$ cat src/rtl/game_pkg.sv
// Shared types and constants for the game session sequencer.
`default_nettype none

package game_pkg;

  typedef enum logic [2:0] {
    S_IDLE   = 3'd0,
    S_CLEAR  = 3'd1,
    S_LOAD   = 3'd2,
    S_RUN    = 3'd3,
    S_RECORD = 3'd4,
    S_DONE   = 3'd5
  } state_t;

  localparam logic [1:0] CTRL_UP1   = 2'd0;
  localparam logic [1:0] CTRL_DOWN1 = 2'd1;
  localparam logic [1:0] CTRL_UP2   = 2'd2;
  localparam logic [1:0] CTRL_DOWN2 = 2'd3;

  localparam logic [1:0] WHO_WIN = 2'b10;

  // Increment that sticks at the all-ones value of a width-bit field.
  function automatic logic [31:0] sat_inc(input logic [31:0] val, input int width);
    logic [31:0] max_val;
    max_val = (width >= 32) ? 32'hFFFF_FFFF : ((32'd1 << width) - 32'd1);
    return (val >= max_val) ? val : val + 32'd1;
  endfunction

endpackage

`default_nettype wire

$ cat src/rtl/game_round_timer.sv
// RUN-phase cycle counter: clears whenever run is low, flags the last allowed cycle.
`default_nettype none

module game_round_timer #(
  parameter int CYCLES = 512
) (
  input  logic clk,
  input  logic rst_l,
  input  logic run,
  output logic expired
);

  localparam int CW = $clog2(CYCLES + 1);

  logic [CW-1:0] count;

  always_ff @(posedge clk or negedge rst_l) begin
    if (!rst_l) begin
      count <= '0;
    end else if (run) begin
      count <= count + CW'(1);
    end else begin
      count <= '0;
    end
  end

  // Count is 0 on the first RUN cycle, so CYCLES-1 marks the final permitted cycle.
  assign expired = run && (count == CW'(CYCLES - 1));

endmodule

`default_nettype wire

$ cat src/rtl/game_session_ctrl.sv
// Session sequencer driving Game_State through a programmed number of rounds.
// Optional per-round timeout compiled in with `define GAME_TIMEOUT_EN.
`default_nettype none

module game_session_ctrl
  import game_pkg::*;
#(
  parameter int COUNTER_SIZE   = 4,
  parameter int ROUND_W        = 4,
  parameter int TIMEOUT_CYCLES = 512
) (
  input  logic                    clk,
  input  logic                    rst_l,
  input  logic                    start,
  input  logic [1:0]              mode_sel,
  input  logic [COUNTER_SIZE-1:0] seed,
  input  logic [ROUND_W-1:0]      rounds,
  output logic                    gs_reset,
  output logic [1:0]              control,
  output logic [COUNTER_SIZE-1:0] i_value,
  output logic                    INIT,
  input  logic [1:0]              who,
  input  logic                    gameover,
  output logic                    busy,
  output logic                    done,
  output logic [ROUND_W-1:0]      round_cnt,
  output logic [ROUND_W-1:0]      wins,
  output logic [ROUND_W-1:0]      losses,
  output logic [ROUND_W-1:0]      timeouts
);

  state_t state, state_nxt;

  logic [1:0]              mode_q;
  logic [COUNTER_SIZE-1:0] seed_q;
  logic [ROUND_W-1:0]      rounds_q;
  logic [ROUND_W-1:0]      round_nxt;
  logic                    go_q;
  logic                    go_edge;
  logic                    expired;
  logic                    last_round;
  logic                    advance;
  logic                    accept;

  assign accept     = (state == S_IDLE) && start;
  assign go_edge    = gameover & ~go_q;
  assign round_nxt  = round_cnt + ROUND_W'(1);
  assign last_round = (round_nxt == rounds_q);
  assign advance    = (state == S_RECORD) || ((state == S_RUN) && expired && !go_edge);

`ifdef GAME_TIMEOUT_EN
  game_round_timer #(
    .CYCLES (TIMEOUT_CYCLES)
  ) u_timer (
    .clk     (clk),
    .rst_l   (rst_l),
    .run     (state == S_RUN),
    .expired (expired)
  );

  always_ff @(posedge clk or negedge rst_l) begin
    if (!rst_l) begin
      timeouts <= '0;
    end else if (accept) begin
      timeouts <= '0;
    end else if ((state == S_RUN) && expired && !go_edge) begin
      timeouts <= ROUND_W'(sat_inc(32'(timeouts), ROUND_W));
    end
  end
`else
  assign expired  = 1'b0;
  assign timeouts = '0;
`endif

  always_ff @(posedge clk or negedge rst_l) begin
    if (!rst_l) begin
      state <= S_IDLE;
    end else begin
      state <= state_nxt;
    end
  end

  always_comb begin
    state_nxt = state;
    case (state)
      S_IDLE: begin
        if (start) begin
          state_nxt = (rounds == '0) ? S_DONE : S_CLEAR;
        end
      end
      S_CLEAR:  state_nxt = S_LOAD;
      S_LOAD:   state_nxt = S_RUN;
      S_RUN: begin
        if (go_edge) begin
          state_nxt = S_RECORD;
        end else if (expired) begin
          state_nxt = last_round ? S_DONE : S_CLEAR;
        end
      end
      S_RECORD: state_nxt = last_round ? S_DONE : S_CLEAR;
      S_DONE:   state_nxt = S_IDLE;
      default:  state_nxt = S_IDLE;
    endcase
  end

  always_comb begin
    gs_reset = (state == S_IDLE) || (state == S_CLEAR) || (state == S_DONE);
    INIT     = (state == S_LOAD);
    done     = (state == S_DONE);
    busy     = (state != S_IDLE);
  end

  // Edge-detect history is wiped while the core sits in reset so a stale high never counts.
  always_ff @(posedge clk or negedge rst_l) begin
    if (!rst_l) begin
      go_q <= 1'b0;
    end else if (state == S_CLEAR) begin
      go_q <= 1'b0;
    end else begin
      go_q <= gameover;
    end
  end

  always_ff @(posedge clk or negedge rst_l) begin
    if (!rst_l) begin
      mode_q    <= CTRL_UP1;
      seed_q    <= '0;
      rounds_q  <= '0;
      control   <= CTRL_UP1;
      i_value   <= '0;
      round_cnt <= '0;
      wins      <= '0;
      losses    <= '0;
    end else begin
      if (accept) begin
        mode_q    <= mode_sel;
        seed_q    <= seed;
        rounds_q  <= rounds;
        round_cnt <= '0;
        wins      <= '0;
        losses    <= '0;
      end
      // Load values are registered on the CLEAR->LOAD edge and simply held through RUN.
      if (state == S_CLEAR) begin
        control <= mode_q;
        i_value <= seed_q + COUNTER_SIZE'(round_cnt);
      end
      if (advance) begin
        round_cnt <= round_nxt;
      end
      if (state == S_RECORD) begin
        if (who == WHO_WIN) begin
          wins <= ROUND_W'(sat_inc(32'(wins), ROUND_W));
        end else begin
          losses <= ROUND_W'(sat_inc(32'(losses), ROUND_W));
        end
      end
    end
  end

endmodule

`default_nettype wire

$ cat config.mk
export PLATFORM = ihp-sg13g2
export DESIGN_NAME = game_session_ctrl
export DESIGN_NICKNAME = d
export VERILOG_FILES = /design/src/rtl/game_pkg.sv /design/src/rtl/game_round_timer.sv /design/src/rtl/game_session_ctrl.sv
export SDC_FILE = /design/constraint.sdc
export NUM_CORES = 1
export LEC_CHECK = 0
export ABC_AREA = 1
export BUFFER_PORTS_ARGS = -buffer_cell sg13g2_buf_2
export CAP_MARGIN = 10
export CORE_UTILIZATION = 40
export DETAILED_ROUTE_END_ITERATION = 6
export GPL_ROUTABILITY_DRIVEN = 0
export GPL_TIMING_DRIVEN = 0
export PLACE_DENSITY = 0.73
export SLEW_MARGIN = 10
export SYNTH_ARGS = -nofsm -noshare
export SYNTH_HDL_FRONTEND = slang
export SYNTH_SLANG_ARGS = --single-unit
export TNS_END_PERCENT = 10
$ cat constraint.sdc
create_clock -name clk -period 2.18 [get_ports clk]
set_input_delay 0.218 -clock clk [delete_from_list [all_inputs] [get_ports clk]]
set_output_delay 0.218 -clock clk [all_outputs]
set_load 0.02 [all_outputs]
==> flow_metrics.env, run 1 <==
export IMPL_grt_pass1_wl_mm=8.827
export IMPL_slowest_delay_ns=0.24
export IMPL_drc=0
export IMPL_cpMaxStageDelayCell="dfrbpq_1"
export IMPL_hold_worst_slack_ns=0.1652
export IMPL_final_common_cell="buf_2"
export IMPL_yosys_warnings=1
export IMPL_max_freq_mhz=646.2
export IMPL_crit_chain="nor2_2, nand2_1, nor2_1, buf_8, buf_1, buf_8, buf_1, nand2_1, o21ai_1"
export IMPL_num_vias=1342
export IMPL_max_vdd_ir_drop_mv=4.350
export IMPL_cts_resized=0
export IMPL_holdCritStartpoint="rounds[2]"
export IMPL_yosysSeqAreaShare=0.5152
export IMPL_gr_usage_all_layers=0.05601
export IMPL_hold_class="in -> reg"
export IMPL_intPower_mw=1.594
export IMPL_postCtsHoldBufs=0
export IMPL_start_kind="flip-flop"
export IMPL_placedCellCount=251
export IMPL_critPathRequiredTime_ns=2.27
export IMPL_worst_path_max_fanout=8
export IMPL_fin_crit_sh=0.7099
export IMPL_layout_common_cells="buf_2 (39), nand2_1 (38), dfrbpq_1 (32)"
export IMPL_clk_path_buf_depth=2
export IMPL_clkSinkCount=32
export IMPL_cts_tree="done"
export IMPL_nWellTaps=0
export IMPL_hold_path_cell_count=3
export IMPL_area_growth_synth_to_final_pct=18.19
export IMPL_maxCapViolations=0
export IMPL_drt_iter0_drc=61
export IMPL_critPathKind="reg -> reg"
export IMPL_finClkSkew_ns=0.004029
export IMPL_rsz0062_at_grt="no"
export IMPL_grt_pass1_vias=1438
export IMPL_drv_fanout=0
export IMPL_r2r_end="rounds_q[3]"
export IMPL_drive_gt1_frac=0.2115
export IMPL_pwr_share_comb=0.328
export IMPL_swShare=0.2870
export IMPL_cts_setup_buffers=0
export IMPL_p_per_area_nw_per_um2=621.6
export IMPL_num_rows=22
export IMPL_finalMaxSlewViolations=0
export IMPL_via_per_inst=5.162
export IMPL_reg2reg_from="state[1]"
export IMPL_synth_distinct_cells=25
export IMPL_dr_pass1_iters=4
export IMPL_fin_setup_tns_ns=0
export IMPL_clk_latency_ns=0.22
export IMPL_switchingPower_mw=0.6415
export IMPL_io_buffers=37
export IMPL_synth_top_cell_area_share=0.5152
export IMPL_ioPinCount=42
export IMPL_finalHoldViolCount=0
export IMPL_die_w_um=122.2
export IMPL_die_y_um=122.2
export IMPL_start_util=0.4211
export IMPL_cts_max_level=3
export IMPL_period_minus_slack_ns=1.547
export IMPL_drtAntennaViolNets=0
export IMPL_dp_hpwl_mm=4.486
export IMPL_avgRoutedWirePerCell_um=21.24
export IMPL_globalRouteOverflowTotal=0
export IMPL_ys_ff_latch=32
export IMPL_routed_wl_mm=5.522
export IMPL_grt_max_degree=9
export IMPL_grt_antenna_before_repair=0
export IMPL_yosys_area_top_type="dfrbpq_1"
export IMPL_cts_buffers=9
export IMPL_p_total_mw=2.235
export IMPL_r2r_slack_ns=0.63
export IMPL_coreArea_um2=7225
export IMPL_arrival_ns=1.63
export IMPL_die_area_um2=14940
export IMPL_r2r_cells=9
export IMPL_cts_root_buffer="buf_4"
export IMPL_cp_end_kind="flip-flop"
export IMPL_p_leak_nw=241.7
export IMPL_final_cell_count_no_fill=260
export IMPL_worstMarginPinSlew_ns=0.2531
export IMPL_avgSynthCellArea_um2=15.06
export IMPL_p_seq_frac=0.547
export IMPL_clockPowerShare=0.125
export IMPL_postSynthCellCount=202
export IMPL_clk_pin_slew_ns=0.04
export IMPL_nNetsFinal=278
export IMPL_antennaDiodeCount=0
export IMPL_setup_viol=0
export IMPL_synth_area_um2=3043
export IMPL_status="completed"
export IMPL_synthTopCellsByArea="dfrbpq_1 (52%), nand2_1 (9.1%), nand3_1 (5.7%), o21ai_1 (5.1%), inv_1 (5.0%)"
export IMPL_slew_headroom=0.8991
export IMPL_hold_path_end="rounds_q[2]"
## final cells by class
| class | count | area [um^2] |
|---|---|---|
| Fill cell | 439 | 3629 |
| Sequential cell | 32 | 1568 |
| Timing Repair Buffer | 46 | 401.0 |
| Clock buffer | 9 | 130.6 |
| Tie cell | 4 | 29.03 |
| Inverter | 30 | 170.6 |
| Multi-Input combinational cell | 130 | 1179 |
| Buffer | 9 | 117.9 |
## synthesized netlist by cell type (all sizes together)
| cell | n |
|---|---|
| nand2 | 38 |
| dfrbpq | 32 |
| inv | 30 |
| nand3 | 19 |
| nor2 | 19 |
| o21ai | 17 |
| a21oi | 10 |
| buf | 9 |
| nor3 | 7 |
| mux2 | 6 |
| nand2b | 3 |
| xnor2 | 3 |
| nand3b | 2 |
| xor2 | 2 |
| nand4 | 1 |
| nor2b | 1 |
| nor4 | 1 |
| or2 | 1 |
| tielo | 1 |
## metrics by stage
stage | setup slack [ns] | instance area (um^2) | util
6_report | 0.6325 | 3596 | 0.4977
4_1_cts | 0.6331 | 3596 | 0.4977
3_5_place_dp | 0.6616 | 3466 | 0.4797
2_1_floorplan | 1.175 | 3065 | -
3_3_place_gp | 1.030 | 3400 | 0.4706
5_1_grt | 0.4875 | 3596 | 0.4977
## power groups by stage
| stage | sequential [mW] | combinational, mW | clock (mW) |
|---|---|---|---|
| global route | 1.25 | 0.828 | 0.313 |
| detailed placement | 1.24 | 0.741 | 0 |
| CTS | 1.23 | 0.744 | 0.288 |
| floorplan | 1.27 | 0.459 | 0 |
| global placement | 1.23 | 0.710 | 0 |
| finish | 1.22 | 0.733 | 0.279 |
## worst max-delay path by stage
stage,to,slack [ns],startpoint
after floorplan,wins[1],1.18,state[1]
after global placement,wins[2],1.03,state[2]
after detailed placement,rounds_q[3],0.66,state[1]
after CTS,rounds_q[3],0.63,state[1]
after global routing,rounds_q[3],0.49,state[1]
final,rounds_q[3],0.63,state[1]
## state kept, by name (all words and copies together) (netlist names)
name and cells:
mode_q 2, state 3, wins 4, round_cnt 4, go_q 1, i_value 4, losses 4, seed_q 4
control 2, rounds_q 4
## logic make-up after synthesis
group           synth area share
simple gates              0.2475
buf+inv                  0.09481
flops                     0.5152
compound gates           0.08050
mux                      0.03578
xor+xnor                 0.02385
other cells             0.002385
## layer usage
layer	wire, um	vias up	global-route usage
Metal1	-	781	-
Metal3	2559	20	0.09286
Metal2	2878	541	0.1360
Metal4	84	0	0
Metal5	0	-	0
## worst max-delay path, delay by kind of cell, from the launching register on
| kind | cells | cell delay [ns] |
|---|---|---|
| AND/OR/NAND/NOR | 4 | 0.45 |
| flip-flops | 1 | 0.24 |
| buffers and inverters | 4 | 0.66 |
| AO/OA/AOI/OAI | 1 | 0.05 |
Note: power is estimated with default switching activity, not from simulation.
==> run 2, diff against run 1 <==
--- a/config.mk
+++ b/config.mk
@@ -12,7 +12,7 @@
 export DETAILED_ROUTE_END_ITERATION = 6
 export GPL_ROUTABILITY_DRIVEN = 0
 export GPL_TIMING_DRIVEN = 0
-export PLACE_DENSITY = 0.73
+export PLACE_DENSITY = 0.75
 export SLEW_MARGIN = 10
 export SYNTH_ARGS = -nofsm -noshare
 export SYNTH_HDL_FRONTEND = slang
==> constraint.sdc (replaced) <==
create_clock -name clk -period 1.4 [get_ports clk]
set_input_delay 0.14 -clock clk [delete_from_list [all_inputs] [get_ports clk]]
set_output_delay 0.14 -clock clk [all_outputs]
set_load 0.02 [all_outputs]
==> run 2 against run 1 <==
Effect of this change: utilization is 0.18 points higher; routed wire length grew 1.8%; first-iteration DRC count fell by 21%; sequential share of layout area decreased by 0.15 points; largest cell class unchanged.
==> flow_metrics.env, run 2 (synthesized netlist as in run 1, its figures left out) <==
export IMPL_status="completed"
export IMPL_cts_max_level=3
export IMPL_globalRouteOverflowTotal=0
export IMPL_critPathRequiredTime_ns=1.49
export IMPL_cp_top_family="buffers and inverters"
export IMPL_antennaDiodeCount=0
export IMPL_worst_path_buf_inv=4
export IMPL_critPathKind="reg -> reg"
export IMPL_clkSinkCount=32
export IMPL_max_vdd_ir_drop_mv=12.86
export IMPL_drc=0
export IMPL_max_freq_mhz=792.1
export IMPL_via_per_inst=5.438
export IMPL_nNetsFinal=278
export IMPL_start_kind="flip-flop"
export IMPL_slew_headroom=0.9107
export IMPL_num_vias=1414
export IMPL_cts_tree="done"
export IMPL_finalHoldViolCount=0
export IMPL_nWellTaps=0
export IMPL_fill_cells=425
export IMPL_coreArea_um2=7225
export IMPL_hold_class="in -> reg"
export IMPL_drive_gt1_frac=0.2231
export IMPL_clk_pin_slew_ns=0.03
export IMPL_postCtsHoldBufs=0
export IMPL_gr_usage_all_layers=0.05706
export IMPL_grt_max_degree=9
export IMPL_final_common_cell="buf_2"
export IMPL_avgRoutedWirePerCell_um=21.63
export IMPL_final_cell_count_no_fill=260
export IMPL_ioPinCount=42
export IMPL_routed_wl_mm=5.624
export IMPL_clk_path_buf_depth=2
export IMPL_worst_path_max_fanout=8
export IMPL_cts_buffers=9
export IMPL_finalMaxSlewViolations=0
export IMPL_setup_slack_ns=0.1376
export IMPL_drv_fanout=0
export IMPL_place_ws_ns=-0.1647
export IMPL_final_cell_area_um2=3609
export IMPL_dr_pass1_iters=4
export IMPL_arrival_ns=1.35
export IMPL_die_area_um2=14940
export IMPL_fin_setup_tns_ns=0
export IMPL_grt_antenna_before_repair=0
export IMPL_start_util=0.4211
export IMPL_num_rows=22
export IMPL_die_y_um=122.2
export IMPL_cts_setup_buffers=0
export IMPL_slowest_delay_ns=0.24
export IMPL_clk_latency_ns=0.22
export IMPL_die_w_um=122.2
export IMPL_cpMaxStageDelayCell="dfrbpq_1"
export IMPL_drt_iter0_drc=48
export IMPL_dpl_cell_area_um2=3466
export IMPL_crit_chain="nor2_2, nand2_1, nor2_2, buf_8, buf_4, buf_8, buf_2, nand2_1, o21ai_1"
export IMPL_period_minus_slack_ns=1.262
export IMPL_cts_root_buffer="buf_4"
export IMPL_seq_area_um2=1568
export IMPL_io_buffers=37
export IMPL_drtAntennaViolNets=0
export IMPL_setup_viol=0
export IMPL_finClkSkew_ns=0.007609
export IMPL_multiInputGateArea_um2=1183
export IMPL_placedCellCount=251
export IMPL_dp_hpwl_mm=4.587
export IMPL_maxCapViolations=0
export IMPL_p_leak_nw=244.5
export IMPL_area_growth_synth_to_final_pct=18.60
export IMPL_fin_util=0.4995
export IMPL_rsz0062_at_grt="no"
export IMPL_p_per_area_nw_per_um2=973.3
export IMPL_grt_pass1_wl_mm=9.072
export IMPL_worstMarginPinSlew_ns=0.2238
export IMPL_cp_end_kind="flip-flop"
export IMPL_fin_crit_sh=0.9017
export IMPL_layout_common_cells="buf_2 (40), nand2_1 (38), dfrbpq_1 (32)"
export IMPL_grt_pass1_vias=1477
-- run 2: per-stage QoR --
step	total power, mW	hold slack (ns)
after floorplan	2.695	0.2370
after global placement	3.018	0.2861
after detailed placement	3.089	0.2844
after CTS	3.538	0.07729
after global routing	3.740	0.07514
final	3.512	0.09052
-- run 2: final cells by class --
type	instances	share of cell area
Buffer	9	0.03268
Clock buffer	9	0.03620
Inverter	30	0.04726
Multi-Input combinational cell	130	0.3278
Sequential cell	32	0.4344
Tie cell	4	0.008044
Timing Repair Buffer	46	0.1136
-- run 2: where the power goes --
part           internal [mW]  switching (mW)
clock network          0.234           0.208
registers               1.74           0.171
logic                  0.515           0.645
-- run 2: worst reg2reg max path, delay by kind of cell, from the launching register on --
family / cells / stage delay (ns)
compound gates: 1 / 0.04
buf+inv: 4 / 0.44
simple gates: 4 / 0.41
flops: 1 / 0.24
-- run 2: timing repair --
item	4_1_cts	5_1_grt
resized for setup	2	2
setup endpoints to repair	6	4
cloned	0	0
-- run 2: path summary, 6_finish.rpt --
kind | startpoint | endpoint | slack [ns] | cells past startpoint
worst max-delay path | state[1] | mode_q[0] | 0.14 | 9
worst min-delay path | seed[0] | seed_q[0] | 0.09 | 3
worst max register to register | state[1] | mode_q[0] | 0.14 | 9
worst min register to register | mode_q[0] | control[0] | 0.29 | 2
max in group asynchronous | rst_l | i_value[1] | 0.85 | 3
min in group asynchronous | rst_l | seed_q[1] | 0.26 | 2
-- run 2: routing by layer --
layer   vias to the layer above  global-route usage  wire, um
Metal5                        -                   0         0
Metal4                        0                   0        59
Metal3                       16             0.09484      2682
Metal2                      617              0.1382      2881
Metal1                      781                   -         -
